**src/rtl/ctrl_pkg.sv**
```systemverilog
// Shared encodings for the multi-cycle RV32I control unit.
// State codes, opcodes, select codes and the encoding legality check.
package ctrl_pkg;

    localparam logic [2:0] S_FETCH  = 3'b000;
    localparam logic [2:0] S_DECODE = 3'b001;
    localparam logic [2:0] S_EXEC   = 3'b010;
    localparam logic [2:0] S_MEM    = 3'b011;
    localparam logic [2:0] S_WB     = 3'b100;
    localparam logic [2:0] S_HALT   = 3'b101;

    localparam logic [6:0] OP_LUI    = 7'b0110111;
    localparam logic [6:0] OP_AUIPC  = 7'b0010111;
    localparam logic [6:0] OP_JAL    = 7'b1101111;
    localparam logic [6:0] OP_JALR   = 7'b1100111;
    localparam logic [6:0] OP_BRANCH = 7'b1100011;
    localparam logic [6:0] OP_LOAD   = 7'b0000011;
    localparam logic [6:0] OP_STORE  = 7'b0100011;
    localparam logic [6:0] OP_OPIMM  = 7'b0010011;
    localparam logic [6:0] OP_OP     = 7'b0110011;
    localparam logic [6:0] OP_FENCE  = 7'b0001111;
    localparam logic [6:0] OP_SYSTEM = 7'b1110011;

    localparam logic [2:0] IMM_I = 3'b000;
    localparam logic [2:0] IMM_S = 3'b001;
    localparam logic [2:0] IMM_B = 3'b010;
    localparam logic [2:0] IMM_J = 3'b011;
    localparam logic [2:0] IMM_U = 3'b100;

    localparam logic [1:0] WB_MEM = 2'b00;
    localparam logic [1:0] WB_ALU = 2'b01;
    localparam logic [1:0] WB_PC4 = 2'b10;
    localparam logic [1:0] WB_IMM = 2'b11;

    localparam logic [2:0] F3_BEQ  = 3'b000;
    localparam logic [2:0] F3_BNE  = 3'b001;
    localparam logic [2:0] F3_BLT  = 3'b100;
    localparam logic [2:0] F3_BGE  = 3'b101;
    localparam logic [2:0] F3_BLTU = 3'b110;
    localparam logic [2:0] F3_BGEU = 3'b111;

    function automatic logic op_legal(input logic [6:0] opc,
                                      input logic [2:0] f3);
        logic ok;
        case (opc)
            OP_LUI, OP_AUIPC, OP_JAL, OP_JALR,
            OP_OPIMM, OP_OP, OP_FENCE, OP_SYSTEM: ok = 1'b1;
            OP_LOAD:   ok = (f3 != 3'b011) && (f3 != 3'b111);
            OP_STORE:  ok = (f3 < 3'b011);
            OP_BRANCH: ok = (f3[2:1] != 2'b01);
            default:   ok = 1'b0;
        endcase
        return ok;
    endfunction

endpackage

```
**src/rtl/branch_resolve.sv**
```systemverilog
// Branch condition resolver: funct3 plus comparator flags to taken/BrUn.
// Reserved funct3 codes resolve as not taken.
module branch_resolve
    import ctrl_pkg::*;
(
    input  logic [2:0] i_funct3,
    input  logic       i_breq,
    input  logic       i_brlt,
    output logic       o_taken,
    output logic       o_brun
);

    always_comb begin
        o_brun = (i_funct3 == F3_BLTU) || (i_funct3 == F3_BGEU);
        case (i_funct3)
            F3_BEQ:           o_taken = i_breq;
            F3_BNE:           o_taken = !i_breq;
            F3_BLT, F3_BLTU:  o_taken = i_brlt;
            F3_BGE, F3_BGEU:  o_taken = !i_brlt;
            default:          o_taken = 1'b0;
        endcase
    end

endmodule

```
**src/rtl/multicycle_control.sv**
```systemverilog
// Multi-cycle RV32I control FSM with memory handshake and timeout.
// Define ILLEGAL_TRAP_EN to halt on illegal encodings (adds illegal_insn).
module multicycle_control
    import ctrl_pkg::*;
#(
    parameter int CNT_W       = 32,
    parameter int MEM_TIMEOUT = 0,
    parameter int TO_W        = 8
) (
    input  logic             clk,
    input  logic             rst,
    input  logic [31:0]      instr,
    input  logic             BrEq,
    input  logic             BrLT,
    input  logic             mem_ready,
    output logic             mem_req,
    output logic             MemRW,
    output logic [2:0]       Size,
    output logic             IRWrite,
    output logic             PCWrite,
    output logic             PCSel,
    output logic [2:0]       ImmSel,
    output logic             RegWEn,
    output logic             BrUn,
    output logic             ASel,
    output logic             BSel,
    output logic [1:0]       WBSel,
    output logic [CNT_W-1:0] instret,
    output logic             bus_err,
`ifdef ILLEGAL_TRAP_EN
    output logic             illegal_insn,
`endif
    output logic [2:0]       state_o
);

    logic [2:0]       r_state;
    logic [CNT_W-1:0] r_ret;
    logic             r_err;
    logic [TO_W-1:0]  r_wait;

    logic [6:0] w_opc;
    logic [2:0] w_f3;
    logic       w_rd_nz;
    logic       w_lui, w_aui, w_jal, w_jalr, w_br;
    logic       w_ld, w_st, w_iop, w_rop, w_nop;
    logic       w_illegal, w_taken, w_brun;
    logic       w_waiting, w_to_hit;
    logic       w_unused;

    logic [2:0] w_nxt;
    logic       w_req, w_rw, w_irw, w_pcw, w_pcs;
    logic       w_rwe, w_bu, w_asel, w_bsel;
    logic [2:0] w_size, w_imm;
    logic [1:0] w_wb;

    assign w_opc   = instr[6:0];
    assign w_f3    = instr[14:12];
    assign w_rd_nz = |instr[11:7];
    assign w_unused = &{1'b0, instr[31:15]};

    assign w_lui  = (w_opc == OP_LUI);
    assign w_aui  = (w_opc == OP_AUIPC);
    assign w_jal  = (w_opc == OP_JAL);
    assign w_jalr = (w_opc == OP_JALR);
    assign w_br   = (w_opc == OP_BRANCH);
    assign w_ld   = (w_opc == OP_LOAD);
    assign w_st   = (w_opc == OP_STORE);
    assign w_iop  = (w_opc == OP_OPIMM);
    assign w_rop  = (w_opc == OP_OP);
    assign w_nop  = (w_opc == OP_FENCE) || (w_opc == OP_SYSTEM);
    assign w_illegal = !op_legal(w_opc, w_f3);

    branch_resolve u_br (
        .i_funct3 (w_f3),
        .i_breq   (BrEq),
        .i_brlt   (BrLT),
        .o_taken  (w_taken),
        .o_brun   (w_brun)
    );

    assign w_waiting = w_req && !mem_ready;
    assign w_to_hit  = (MEM_TIMEOUT != 0) && w_waiting &&
                       (r_wait == TO_W'(MEM_TIMEOUT - 1));

    always_comb begin
        w_nxt  = r_state;
        w_req  = 1'b0;
        w_rw   = 1'b0;
        w_size = 3'b000;
        w_irw  = 1'b0;
        w_pcw  = 1'b0;
        w_pcs  = 1'b0;
        w_imm  = IMM_I;
        w_rwe  = 1'b0;
        w_bu   = 1'b0;
        w_asel = 1'b0;
        w_bsel = 1'b0;
        w_wb   = WB_MEM;
        unique case (r_state)
            S_FETCH: begin
                w_req = 1'b1;
                if (mem_ready) begin
                    w_irw = 1'b1;
                    w_nxt = S_DECODE;
                end
            end
            S_DECODE: begin
                unique case (1'b1)
                    w_st:          w_imm = IMM_S;
                    w_br:          w_imm = IMM_B;
                    w_jal:         w_imm = IMM_J;
                    w_lui | w_aui: w_imm = IMM_U;
                    default:       w_imm = IMM_I;
                endcase
                if (w_illegal) begin
`ifdef ILLEGAL_TRAP_EN
                    w_nxt = S_HALT;
`else
                    w_pcw = 1'b1;
                    w_nxt = S_FETCH;
`endif
                end else if (w_nop) begin
                    w_pcw = 1'b1;
                    w_nxt = S_FETCH;
                end else begin
                    w_nxt = S_EXEC;
                end
            end
            S_EXEC: begin
                w_asel = w_br | w_jal | w_aui;
                w_bsel = w_iop | w_ld | w_st | w_jalr |
                         w_br | w_jal | w_aui;
                if (w_br) begin
                    w_pcw = 1'b1;
                    w_pcs = w_taken;
                    w_bu  = w_brun;
                    w_nxt = S_FETCH;
                end else if (w_ld | w_st) begin
                    w_nxt = S_MEM;
                end else begin
                    w_nxt = S_WB;
                end
            end
            S_MEM: begin
                w_req  = 1'b1;
                w_rw   = w_st;
                w_size = w_f3;
                if (mem_ready) begin
                    w_pcw = w_st;
                    w_nxt = w_st ? S_FETCH : S_WB;
                end
            end
            S_WB: begin
                w_rwe = w_rd_nz;
                w_pcw = 1'b1;
                w_nxt = S_FETCH;
                if (w_jal | w_jalr) begin
                    w_wb  = WB_PC4;
                    w_pcs = 1'b1;
                end else if (w_ld) begin
                    w_wb = WB_MEM;
                end else if (w_lui) begin
                    w_wb = WB_IMM;
                end else begin
                    w_wb = WB_ALU;
                end
            end
            S_HALT: w_nxt = S_HALT;
            default: w_nxt = S_FETCH;
        endcase
        if (w_to_hit) w_nxt = S_HALT;
    end

    // Strobes are forced low while rst is high so a reset mid-access
    // cannot leave a partial register, PC or memory write behind.
    assign mem_req = w_req & ~rst;
    assign MemRW   = w_rw & ~rst;
    assign Size    = rst ? 3'b000 : w_size;
    assign IRWrite = w_irw & ~rst;
    assign PCWrite = w_pcw & ~rst;
    assign PCSel   = w_pcs & ~rst;
    assign ImmSel  = rst ? 3'b000 : w_imm;
    assign RegWEn  = w_rwe & ~rst;
    assign BrUn    = w_bu & ~rst;
    assign ASel    = w_asel & ~rst;
    assign BSel    = w_bsel & ~rst;
    assign WBSel   = rst ? 2'b00 : w_wb;
    assign instret = r_ret;
    assign bus_err = r_err;
    assign state_o = r_state;

    always_ff @(posedge clk or posedge rst) begin
        if (rst) begin
            r_state <= S_FETCH;
            r_ret   <= '0;
            r_err   <= 1'b0;
            r_wait  <= '0;
        end else begin
            r_state <= w_nxt;
            if (w_pcw) r_ret <= r_ret + CNT_W'(1);
            if (w_to_hit) r_err <= 1'b1;
            if (w_nxt != r_state &&
                (w_nxt == S_FETCH || w_nxt == S_MEM))
                r_wait <= '0;
            else if (w_waiting)
                r_wait <= r_wait + TO_W'(1);
        end
    end

`ifdef ILLEGAL_TRAP_EN
    logic r_ill;
    always_ff @(posedge clk or posedge rst) begin
        if (rst)
            r_ill <= 1'b0;
        else if (r_state == S_DECODE && w_illegal)
            r_ill <= 1'b1;
    end
    assign illegal_insn = r_ill;
`endif

endmodule

```
**config.mk**
```make
export PLATFORM = asap7
export DESIGN_NAME = multicycle_control
export DESIGN_NICKNAME = d
export VERILOG_FILES = /design/src/rtl/ctrl_pkg.sv /design/src/rtl/branch_resolve.sv /design/src/rtl/multicycle_control.sv
export SDC_FILE = /design/constraint.sdc
export NUM_CORES = 1
export LEC_CHECK = 0
export ABC_AREA = 1
export ABC_CLOCK_PERIOD_IN_PS = 310
export BUFFER_PORTS_ARGS = -buffer_cell BUFx3_ASAP7_75t_R
export CORE_MARGIN = 1.2
export CORE_UTILIZATION = 55
export CORNER = BC
export CTS_CLUSTER_SIZE = 25
export DETAILED_ROUTE_END_ITERATION = 7
export GPL_ROUTABILITY_DRIVEN = 1
export PLACE_DENSITY = 0.91
export SYNTH_ARGS = -nofsm -noshare
export SYNTH_HDL_FRONTEND = slang
export SYNTH_SLANG_ARGS = --single-unit
export TNS_END_PERCENT = 30
```
**constraint.sdc**
```tcl
# times in ps, capacitances in fF
create_clock -name clk -period 310 [get_ports clk]
set_clock_uncertainty 20 [all_clocks]
set_input_delay 15.5 -clock clk [delete_from_list [all_inputs] [get_ports clk]]
set_output_delay 15.5 -clock clk [all_outputs]
set_load 5 [all_outputs]
```
==> impl_results.md, run 1 <==
- Total power: 0.722 mW
- Die ar.: 136 µm²
- Placed insts: 532
- Top cell type by total area after synthesis: DFFASRHQNx1
- Worst-path clk slew: 26 ps
- Fin crit share: 0.921
- Share of cells above drive strength 1: 0.328
- Critical Path End Type: output pin
- Drt pass-1 iters: 3
- Port Buffers: 71
- Area Growth Syn to Fin: 20.5%
- Worst slew pin tran: 76.0 ps
- Synth top area cells: DFFASRHQNx1, NAND2x1, NOR2x1
- DP Area: 55.8 µm²
- R2R Path Start: state_o[1]$_DFFE_PP0P_
- Row count: 33
- Critical path launch point: state_o[1]$_DFFE_PP0P_
- Status: finished, final reports clean
- Number of diodes: 0
- CTS tree: done
- First-pass GRT wire length: 1470 µm
- CTS Sinks: 35
- Hold WC Path Type: in -> async
- Final HPWL DP: 727 µm
- Post-Layout Cell Count: 544
- Max Root-Sink Buffers: 2
- Core outline area: 81.8 µm²
- IO Count: 90
- Avg WL per Cell: 1.60 µm
- Final #Nets: 514
- Startpoint class of the critical path: register
- VDD IR-drop max: 4.29 mV
- Initial DRC count: 35
- Routed Antenna Nets: 0
- H-tree depth: 2
- Post-layout min period: 286 ps
- Crit Path Class: reg -> out
- Highest clock rate: 3.50 GHz
- Final hold slack: 0.365 ps
- RePlAce Congestion: 0.553
- Die height: 11.7 µm
- Vias in the first global route: 3,284
- Instance count of the mapped netlist: 370
- Crit-path max FO: 9
- Synth Register Bits: 35
- Arr. time, crit path: 250 ps
- Clock buffer count from CTS: 5
- RSZ-0062 raised after global routing: no
- Pwr dens: 12,700 mW/mm²
- Max-Cap Viols: 0
- Critical Path RT: 275 ps
- Clock latency on the worst-skew pair: 38 ps
- Routed wl M4: 84 µm
- Sequential share of the synthesized area: 0.281
- Final instance area: 56.9 µm²
- Rel. slew slack: 0.763
- Post-route DRC: 0
- Sum of routed wire segments on M2: 304 µm
- Largest net degree at the start of global routing: 25
- Synthesized area: 47.2 µm²
- Global route overflow: 0
- M3 Wirelength: 439 µm
- Flop2flop setup slack: 37 ps
- GR Util All Layers: 0.0801
- Vias: 3,413
- Initial Util: 0.577
- Via/cell ratio: 6.27
- Clk root buf: BUFx2
- Setup TNS: 0 ps
- Slew Viols, Final: 0
- Final wirelength: 871 µm
- Final setup viols: 0
- Hold Vio Cnt, Final: 0
- Leak pwr: 31.7 nW
- Share of the synthesized area in the top cell type: 0.281
- Syn Area/Cell: 0.128 µm²
- Die X: 11.7 µm
- Cell variety after synth: 34
- Syn. warnings: 1
[power breakdown]
part,internal (mW),switching (mW)
clock network,0.0598,0.0596
registers,0.149,0.0389
logic,0.148,0.267
total,0.356,0.366
[logic make-up (layout without fill, tap and decap cells)]
logic type	Yosys count	count (layout)	share of synthesized area
AND/OR/NAND/NOR	181	181	0.412
buffers and inverters	74	148	0.0929
other	2	36	0.00185
AO/OA/AOI/OAI	52	52	0.124
flip-flops	35	35	0.281
XOR/XNOR	26	26	0.0883
[through the flow]
stage | setup slack, ps | utilization
after floorplan | 73.9 | -
after global placement | 49.4 | 0.682
after detailed placement | 47.0 | 0.682
after CTS | 23.1 | 0.696
after global routing | 12.4 | 0.696
final | 24.3 | 0.696
[layer usage]
layer  track usage  vias to the layer above  part of all wire
M7               0                        -                 0
M3           0.166                      200              0.50
M4          0.0244                       37             0.096
M1               -                     1336                 -
M2           0.171                     1840              0.35
M6               0                        0                 0
M5          0.0279                        0             0.049
[placed cells by master (no fill, tap or decap), types with 7 or more instances in the layout]
cell type,synthesis,layout
AND3x1,22,22
AOI21x1,9,9
BUFx2,5,9
BUFx3,2,74
DFFASRHQNx1,35,35
INVx1,54,54
NAND2x1,50,50
NAND2x2,12,12
NAND3x1,11,11
NOR2x1,49,49
NOR3x1,7,7
OAI21x1,30,30
TIEHIx1,1,35
XOR2x2,26,26
[repair_timing]
action,in CTS,in global routing
gates resized for setup,0,0
endpoints found under the hold margin,3,0
setup buffers,0,0
hold buffers,4,0
[Yosys cell counts]
library cell  number
TIEHIx1            1
NAND3x2            2
AND3x4             2
AOI21x1            9
OR2x2              1
INVx1             54
NOR2x2             6
AO32x1             2
DFFASRHQNx1       35
BUFx3              2
BUFx12f            1
NOR3x2             2
BUFx4f             1
NAND3x1           11
TIELOx1            1
INVx3              2
OR5x1              3
INVx2              4
NOR2x1            49
XOR2x2            26
NAND2x2           12
OR3x1              1
NAND2x1           50
BUFx2              5
AND3x1            22
AND2x2             5
AO21x1             4
OAI21x1           30
NOR3x1             7
OR4x1              2
OA211x2            1
AND4x1             6
OA21x2             6
BUFx6f             5
[path summary, 6_finish.rpt]
kind                       depth (start not counted)                      end
hold reg to reg                                    1  instret[14]$_DFFE_PP0P_
setup reg to reg                                   9  instret[15]$_DFFE_PP0P_
max in group asynchronous                          3  instret[21]$_DFFE_PP0P_
hold / removal                                     3   state_o[1]$_DFFE_PP0P_
min in group clk                                   4   state_o[2]$_DFFE_PP0P_
setup / recovery                                   8                  PCWrite
[area by class of cell]
class / count / area, µm²
fillers: 430 / 24.9
repair buffers: 80 / 7.06
clock buffers: 7 / 0.773
inverters: 60 / 2.74
clock inverters: 1 / 0.0729
multi-input cells: 259 / 29.5
tie cells: 36 / 1.57
flip-flops and latches: 35 / 13.3
well taps: 66 / 1.92
[sequential cells by signal (all words and copies together) (netlist names)]
signal / count
state_o: 3
instret: 32
[critical path, cell delays in order, from the launching register on]
cell and delay (ps):
DFFASRHQNx1 65, NOR3x2 32, INVx1 17, NOR2x1 12, AOI21x1 10, NAND2x1 8
NOR2x1 31, NOR2x1 13, BUFx3 19
Note: power is estimated with default switching activity, not from simulation.
==> run 2: changes to the inputs <==
--- a/config.mk
+++ b/config.mk
@@ -7,12 +7,12 @@
 export LEC_CHECK = 0
 export ABC_AREA = 1
 export ABC_CLOCK_PERIOD_IN_PS = 310
-export BUFFER_PORTS_ARGS = -buffer_cell BUFx3_ASAP7_75t_R
 export CORE_MARGIN = 1.2
-export CORE_UTILIZATION = 55
+export CORE_UTILIZATION = 64
 export CORNER = BC
 export CTS_CLUSTER_SIZE = 25
 export DETAILED_ROUTE_END_ITERATION = 7
+export DONT_BUFFER_PORTS = 1
 export GPL_ROUTABILITY_DRIVEN = 1
 export PLACE_DENSITY = 0.91
 export SYNTH_ARGS = -nofsm -noshare
==> impl_results.md, run 2 (synthesis results as in run 1) <==
- Status: finished, final reports clean (unchanged)
- CTS tree: done (unchanged)
- Initial DRC count: 91 (was 35)
- Startpoint class of the critical path: register (unchanged)
- Fin crit share: 0.980 (was 0.921)
- Post-CTS Hold Fix Bufs: 14 (was 4)
- Largest net degree at the start of global routing: 28 (was 25)
- Critical Path End Type: output pin (unchanged)
- Max incr delay on CP: 65 ps (about the same)
- Total power: 0.673 mW (was 0.722 mW)
- Rel. slew slack: 0.802 (was 0.763)
- Grt M3 use: 0.184 (was 0.166)
- VDD IR-drop max: 6.15 mV (was 4.29 mV)
- Final Util: 0.720 (was 0.696)
- Vias in the first global route: 3,046 (was 3,284)
- Setup ws final: 6.35 ps (was 24.3 ps)
- Flop2flop setup slack: 45 ps (was 37 ps)
- Setup TNS: 0 ps (unchanged)
- Crit-path slowest cell: DFFASRHQNx1 (unchanged)
- Arr. time, crit path: 268 ps (was 250 ps)
- Area Growth Syn to Fin: 8.86% (was 20.5%)
- Avg WL per Cell: 1.76 µm (was 1.60 µm)
- Die X: 11.0 µm (was 11.7 µm)
- First-pass GRT wire length: 1390 µm (was 1470 µm)
- Post-CTS setup buffer count: 0 (unchanged)
- R2R Path Start: state_o[1]$_DFFE_PP0P_ (unchanged)
- Crit Path Class: reg -> out (unchanged)
- Resize count post-CTS: 0 (unchanged)
- Vias: 3,221 (was 3,413)
- Global route overflow: 0 (unchanged)
- Final wirelength: 847 µm (was 871 µm)
- Reg-to-reg endpoint: instret[19]$_DFFE_PP0P_ (was instret[15]$_DFFE_PP0P_)
- Number of diodes: 0 (unchanged)
- Most frequent cells in the layout: INVx1, NAND2x1, NOR2x1 (was BUFx3, INVx1, NAND2x1)
- M2 Track Usage GR: 0.177 (was 0.171)
- IO Count: 90 (unchanged)
- Port Buffers: 0 (was 71)
- Worst slew pin tran: 63.3 ps (was 76.0 ps)
- Final setup viols: 0 (unchanged)
- Max-Cap Viols: 0 (unchanged)
- Post-route DRC: 0 (unchanged)
- Die height: 11.0 µm (was 11.7 µm)
- RePlAce Congestion: 0.540 (was 0.553)
- Worst-path clk slew: 27 ps (was 26 ps)
- Hold wc startpoint: instr[4]
- Final HPWL DP: 673 µm (was 727 µm)
- Core outline area: 71.4 µm² (was 81.8 µm²)
- Row count: 31 (was 33)
- Share of cells above drive strength 1: 0.232 (was 0.328)
- Critical Path RT: 275 ps (about the same)
- H-tree depth: 2 (unchanged)
- Max Root-Sink Buffers: 2 (unchanged)
- FILL cells: 369 (was 430)
- Global Route M4 Usage: 0.0342 (was 0.0244)
- CP cell instances: INVx2 > AND3x4 > AND3x4 > INVx1 > NAND2x1 > NOR2x1 > BUFx6f > NOR2x1 > BUFx3 (was NOR3x2 > INVx1 > NOR2x1 > AOI21x1 > NAND2x1 > NOR2x1 > NOR2x1 > BUFx3)
- Hold path cells: 6
- Post-layout min period: 304 ps (was 286 ps)
- Drt pass-1 iters: 3 (unchanged)
- Leak pwr: 26.3 nW (was 31.7 nW)
- CTS Sinks: 35 (unchanged)
- GR Util All Layers: 0.0862 (was 0.0801)
- RSZ-0062 raised after global routing: no (unchanged)
- Pwr dens: 13,100 mW/mm² (was 12,700 mW/mm²)
- Initial Util: 0.661 (was 0.577)
- Via/cell ratio: 6.71 (was 6.27)
- Hold WC Path Type: in -> reg (was in -> async)
- R2R depth: 8 (was 9)
- Routed Antenna Nets: 0 (unchanged)
- Final #Nets: 454 (was 514)
- Die ar.: 121 µm² (was 136 µm²)
- Gr busiest metal: M3 (was M2)
- Clk root buf: BUFx2 (unchanged)
- Crit-path max FO: 25 (was 9)
- Clock latency on the worst-skew pair: 39 ps (was 38 ps)
- Clock buffer count from CTS: 5 (unchanged)
- Commonest non-fill, non-tap cell in the layout: INVx1 (was BUFx3)
- Max FFs per register: 32 (unchanged)
- Slew Viols, Final: 0 (unchanged)
- Pre-CTS WS: 52.8 ps (was 47.0 ps)
- Hold Vio Cnt, Final: 0 (unchanged)
- Hold worst-path end: instret[11]$_DFFE_PP0P_
- Highest clock rate: 3.29 GHz (was 3.50 GHz)
==> run 2: power breakdown <==
part / total (mW) / switching, mW / internal (mW)
logic: 0.376 / 0.257 / 0.119
registers: 0.187 / 0.0387 / 0.149
clock network: 0.109 / 0.0596 / 0.0497
==> run 2: worst max path at each step <==
stage	from	endpoint	slack, ps
6_report	state_o[1]$_DFFE_PP0P_	PCWrite	6
5_1_grt	state_o[1]$_DFFE_PP0P_	PCWrite	0.4
4_1_cts	state_o[1]$_DFFE_PP0P_	PCWrite	7
3_5_place_dp	state_o[1]$_DFFE_PP0P_	instret[11]$_DFFE_PP0P_	53
3_3_place_gp	state_o[1]$_DFFE_PP0P_	instret[11]$_DFFE_PP0P_	54
2_1_floorplan	state_o[1]$_DFFE_PP0P_	PCWrite	74
==> run 2: final cells by class <==
class                   instances  area (µm²)  share of cell area
clock inverters                 1      0.0875             0.00170
repair buffers                 20        1.78              0.0346
well taps                      62        1.81              0.0352
tie cells                      36        1.57              0.0306
inverters                      60        2.74              0.0533
flip-flops and latches         35        13.3               0.258
clock buffers                   7       0.671              0.0130
multi-input cells             259        29.5               0.573
==> run 2: metrics by stage <==
step	hold slack (ps)	instance area, µm²	std cells
2_1_floorplan	12.0	48.7	404
3_5_place_dp	14.6	49.6	458
4_1_cts	3.97	51.4	480
3_3_place_gp	14.4	49.6	458
6_report	4.44	51.4	480
5_1_grt	4.37	51.4	480
==> run 2: layer usage <==
| layer | vias to the layer above | wire length, µm |
|---|---|---|
| M7 | - | 0 |
| M6 | 0 | 0 |
| M5 | 0 | 41 |
| M4 | 50 | 103 |
| M3 | 218 | 431 |
| M2 | 1737 | 271 |
| M1 | 1216 | - |
==> run 2: critical path, delay by kind of cell (launching register included) <==
kind / cells / cell delay [ps]
buf+inv: 4 / 73
simple gates: 5 / 83
flops: 1 / 65
==> run 3: changes to the inputs <==
--- a/config.mk
+++ b/config.mk
@@ -6,7 +6,7 @@
 export NUM_CORES = 1
 export LEC_CHECK = 0
 export ABC_AREA = 1
-export ABC_CLOCK_PERIOD_IN_PS = 310
+export ABC_CLOCK_PERIOD_IN_PS = 300
 export CORE_MARGIN = 1.2
 export CORE_UTILIZATION = 64
 export CORNER = BC
==> constraint.sdc (replaced) <==
# times in ps, capacitances in fF
create_clock -name clk -period 300 [get_ports clk]
set_clock_uncertainty 20 [all_clocks]
set_input_delay 15 -clock clk [delete_from_list [all_inputs] [get_ports clk]]
set_output_delay 15 -clock clk [all_outputs]
set_load 5 [all_outputs]
==> impl_results.md, run 3 (synthesis results as in run 1) <==
- Post-layout min period: 288 ps
- Register area: 13.3 µm² (unchanged)
- Crit Path Class: reg -> out (unchanged)
- Placed insts: 459 (was 458)
- Final instance area: 51.3 µm² (was 51.4 µm²)
- Hold WC Path Type: in -> reg (unchanged)
- Final wirelength: 836 µm (was 847 µm)
- Initial Util: 0.661 (unchanged)
- Multi-input logic area: 29.5 µm² (unchanged)
- Avg WL per Cell: 1.74 µm (was 1.76 µm)
- Resize count post-CTS: 0 (unchanged)
- Routed Antenna Nets: 0 (unchanged)
- Final hold slack: 5.04 ps (was 4.44 ps)
- Critical Path End Type: output pin (unchanged)
- Commonest non-fill, non-tap cell in the layout: INVx1 (unchanged)
- Rel. slew slack: 0.752 (was 0.802)
- Fin crit share: 0.960
- Top delay family on crit path: buffers and inverters (was simple AND/OR/NAND/NOR gates)
- Highest clock rate: 3.47 GHz
- RSZ-0062 raised after global routing: no (unchanged)
- Vias: 3,163 (was 3,221)
- Global route overflow: 0 (unchanged)
- Clk root buf: BUFx2 (unchanged)
- RePlAce Congestion: 0.547 (was 0.540)
- Post-CTS Hold Fix Bufs: 13 (was 14)
- Row count: 31 (unchanged)
- Buf/Inv on CP: 4 (unchanged)
- CTS tree: done (unchanged)
- Number of diodes: 0 (unchanged)
- Initial DRC count: 62 (was 91)
- Post-Layout Cell Count: 480 (unchanged)
- Leak pwr: 26.2 nW (was 26.3 nW)
- Final #Nets: 454 (unchanged)
- IO Count: 90 (unchanged)
- Port Buffers: 0 (unchanged)
- Share of cells above drive strength 1: 0.232 (unchanged)
- Slew Viols, Final: 0 (unchanged)
- Die ar.: 121 µm² (unchanged)
- Max Root-Sink Buffers: 2 (unchanged)
- Final HPWL DP: 666 µm (was 673 µm)
- Total power: 0.691 mW (was 0.673 mW)
- GR Util All Layers: 0.0859 (was 0.0862)
- Max incr delay on CP: 60 ps (was 65 ps)
- Setup ws final: 12.1 ps (was 6.35 ps)
- Via/cell ratio: 6.59 (was 6.71)
- DP Area: 49.5 µm² (was 49.6 µm²)
- Worst slew pin tran: 79.5 ps (was 63.3 ps)
- Arr. time, crit path: 253 ps (was 268 ps)
- Setup TNS: 0 ps (unchanged)
- Pre-CTS WS: 40.0 ps (was 52.8 ps)
- CTS Sinks: 35 (unchanged)
- H-tree depth: 2 (unchanged)
- Area Growth Syn to Fin: 8.61% (was 8.86%)
- Worst-path clk slew: 27 ps (about the same)
- Final setup viols: 0 (unchanged)
- Die X: 11.0 µm (unchanged)
- Crit-path max FO: 9 (was 25)
- Die height: 11.0 µm (unchanged)
- Crit-path slowest cell: DFFASRHQNx1 (unchanged)
- Startpoint class of the critical path: register (unchanged)
- Clock buffer count from CTS: 5 (unchanged)
- Final Util: 0.718 (was 0.720)
- Clock latency on the worst-skew pair: 40 ps (was 39 ps)
- Critical Path RT: 265 ps (was 275 ps)
- Hold Vio Cnt, Final: 0 (unchanged)
- Most used cell, CP: NOR2x1
- Status: finished, final reports clean (unchanged)
- Drt pass-1 iters: 4 (was 3)
- Max-Cap Viols: 0 (unchanged)
- VDD IR-drop max: 4.51 mV (was 6.15 mV)
- CP cell instances: INVx3 > NOR3x2 > INVx1 > NOR2x1 > AOI21x1 > NAND2x1 > NOR2x1 > BUFx3 > NOR2x1 > BUFx3 (was INVx2 > AND3x4 > AND3x4 > INVx1 > NAND2x1 > NOR2x1 > BUFx6f > NOR2x1 > BUFx3)
- First-pass GRT wire length: 1390 µm (about the same)
- Pwr dens: 13,500 mW/mm² (was 13,100 mW/mm²)
- Core outline area: 71.4 µm² (unchanged)
- Most frequent cells in the layout: INVx1, NAND2x1, NOR2x1 (unchanged)
- Vias in the first global route: 3,118 (was 3,046)
- Post-CTS setup buffer count: 0 (unchanged)
- FILL cells: 347 (was 369)
- Post-route DRC: 0 (unchanged)
- Largest net degree at the start of global routing: 25 (was 28)
- Max FFs per register: 32 (unchanged)
-- run 3: worst reg2reg max path, stage by stage (launching register included) --
cell and delay, ps:
DFFASRHQNx1 60, INVx3 22, AND3x1 32, INVx1 11, OAI21x1 8, NOR2x1 12
NAND2x2 21, BUFx3 40, OAI21x1 17, NAND2x1 10
-- run 3: final cells by class --
class / instances / area share
Sequential cell: 35 / 0.259
Clock inverter: 1 / 0.00171
Tap cell: 62 / 0.0352
Inverter: 60 / 0.0534
Clock buffer: 7 / 0.0139
Timing Repair Buffer: 20 / 0.0316
Multi-Input combinational cell: 259 / 0.575
Tie cell: 36 / 0.0307
-- run 3: final timing paths --
check                           slack (ps)  depth (start not counted)                      end               startpoint
worst max-delay path                    12                         10                  PCWrite   state_o[2]$_DFFE_PP0P_
worst min-delay path                     5                          5  instret[26]$_DFFE_PP0P_                 instr[4]
worst max register to register          34                          9  instret[11]$_DFFE_PP0P_   state_o[2]$_DFFE_PP0P_
worst min register to register          23                          1  instret[14]$_DFFE_PP0P_  instret[14]$_DFFE_PP0P_
max in group asynchronous              226                          3  instret[21]$_DFFE_PP0P_                      rst
min in group asynchronous                7                          3   instret[7]$_DFFE_PP0P_                      rst
-- run 3: routing by layer --
layer / part of all wire / wire length [µm] / up-vias / GRT usage
M7: 0 / 0 / - / 0
M1: - / - / 1216 / -
M2: 0.33 / 272 / 1691 / 0.171
M6: 0 / 0 / 0 / 0
M3: 0.50 / 422 / 208 / 0.182
M5: 0.054 / 45 / 0 / 0.0266
M4: 0.11 / 96 / 48 / 0.0385
-- run 3: power by group --
part / total [mW] / internal [mW] / switching [mW]
Combinational: 0.383 / 0.117 / 0.266
Sequential: 0.192 / 0.154 / 0.0386
Clock: 0.116 / 0.0546 / 0.0618
Total: 0.691 / 0.325 / 0.366
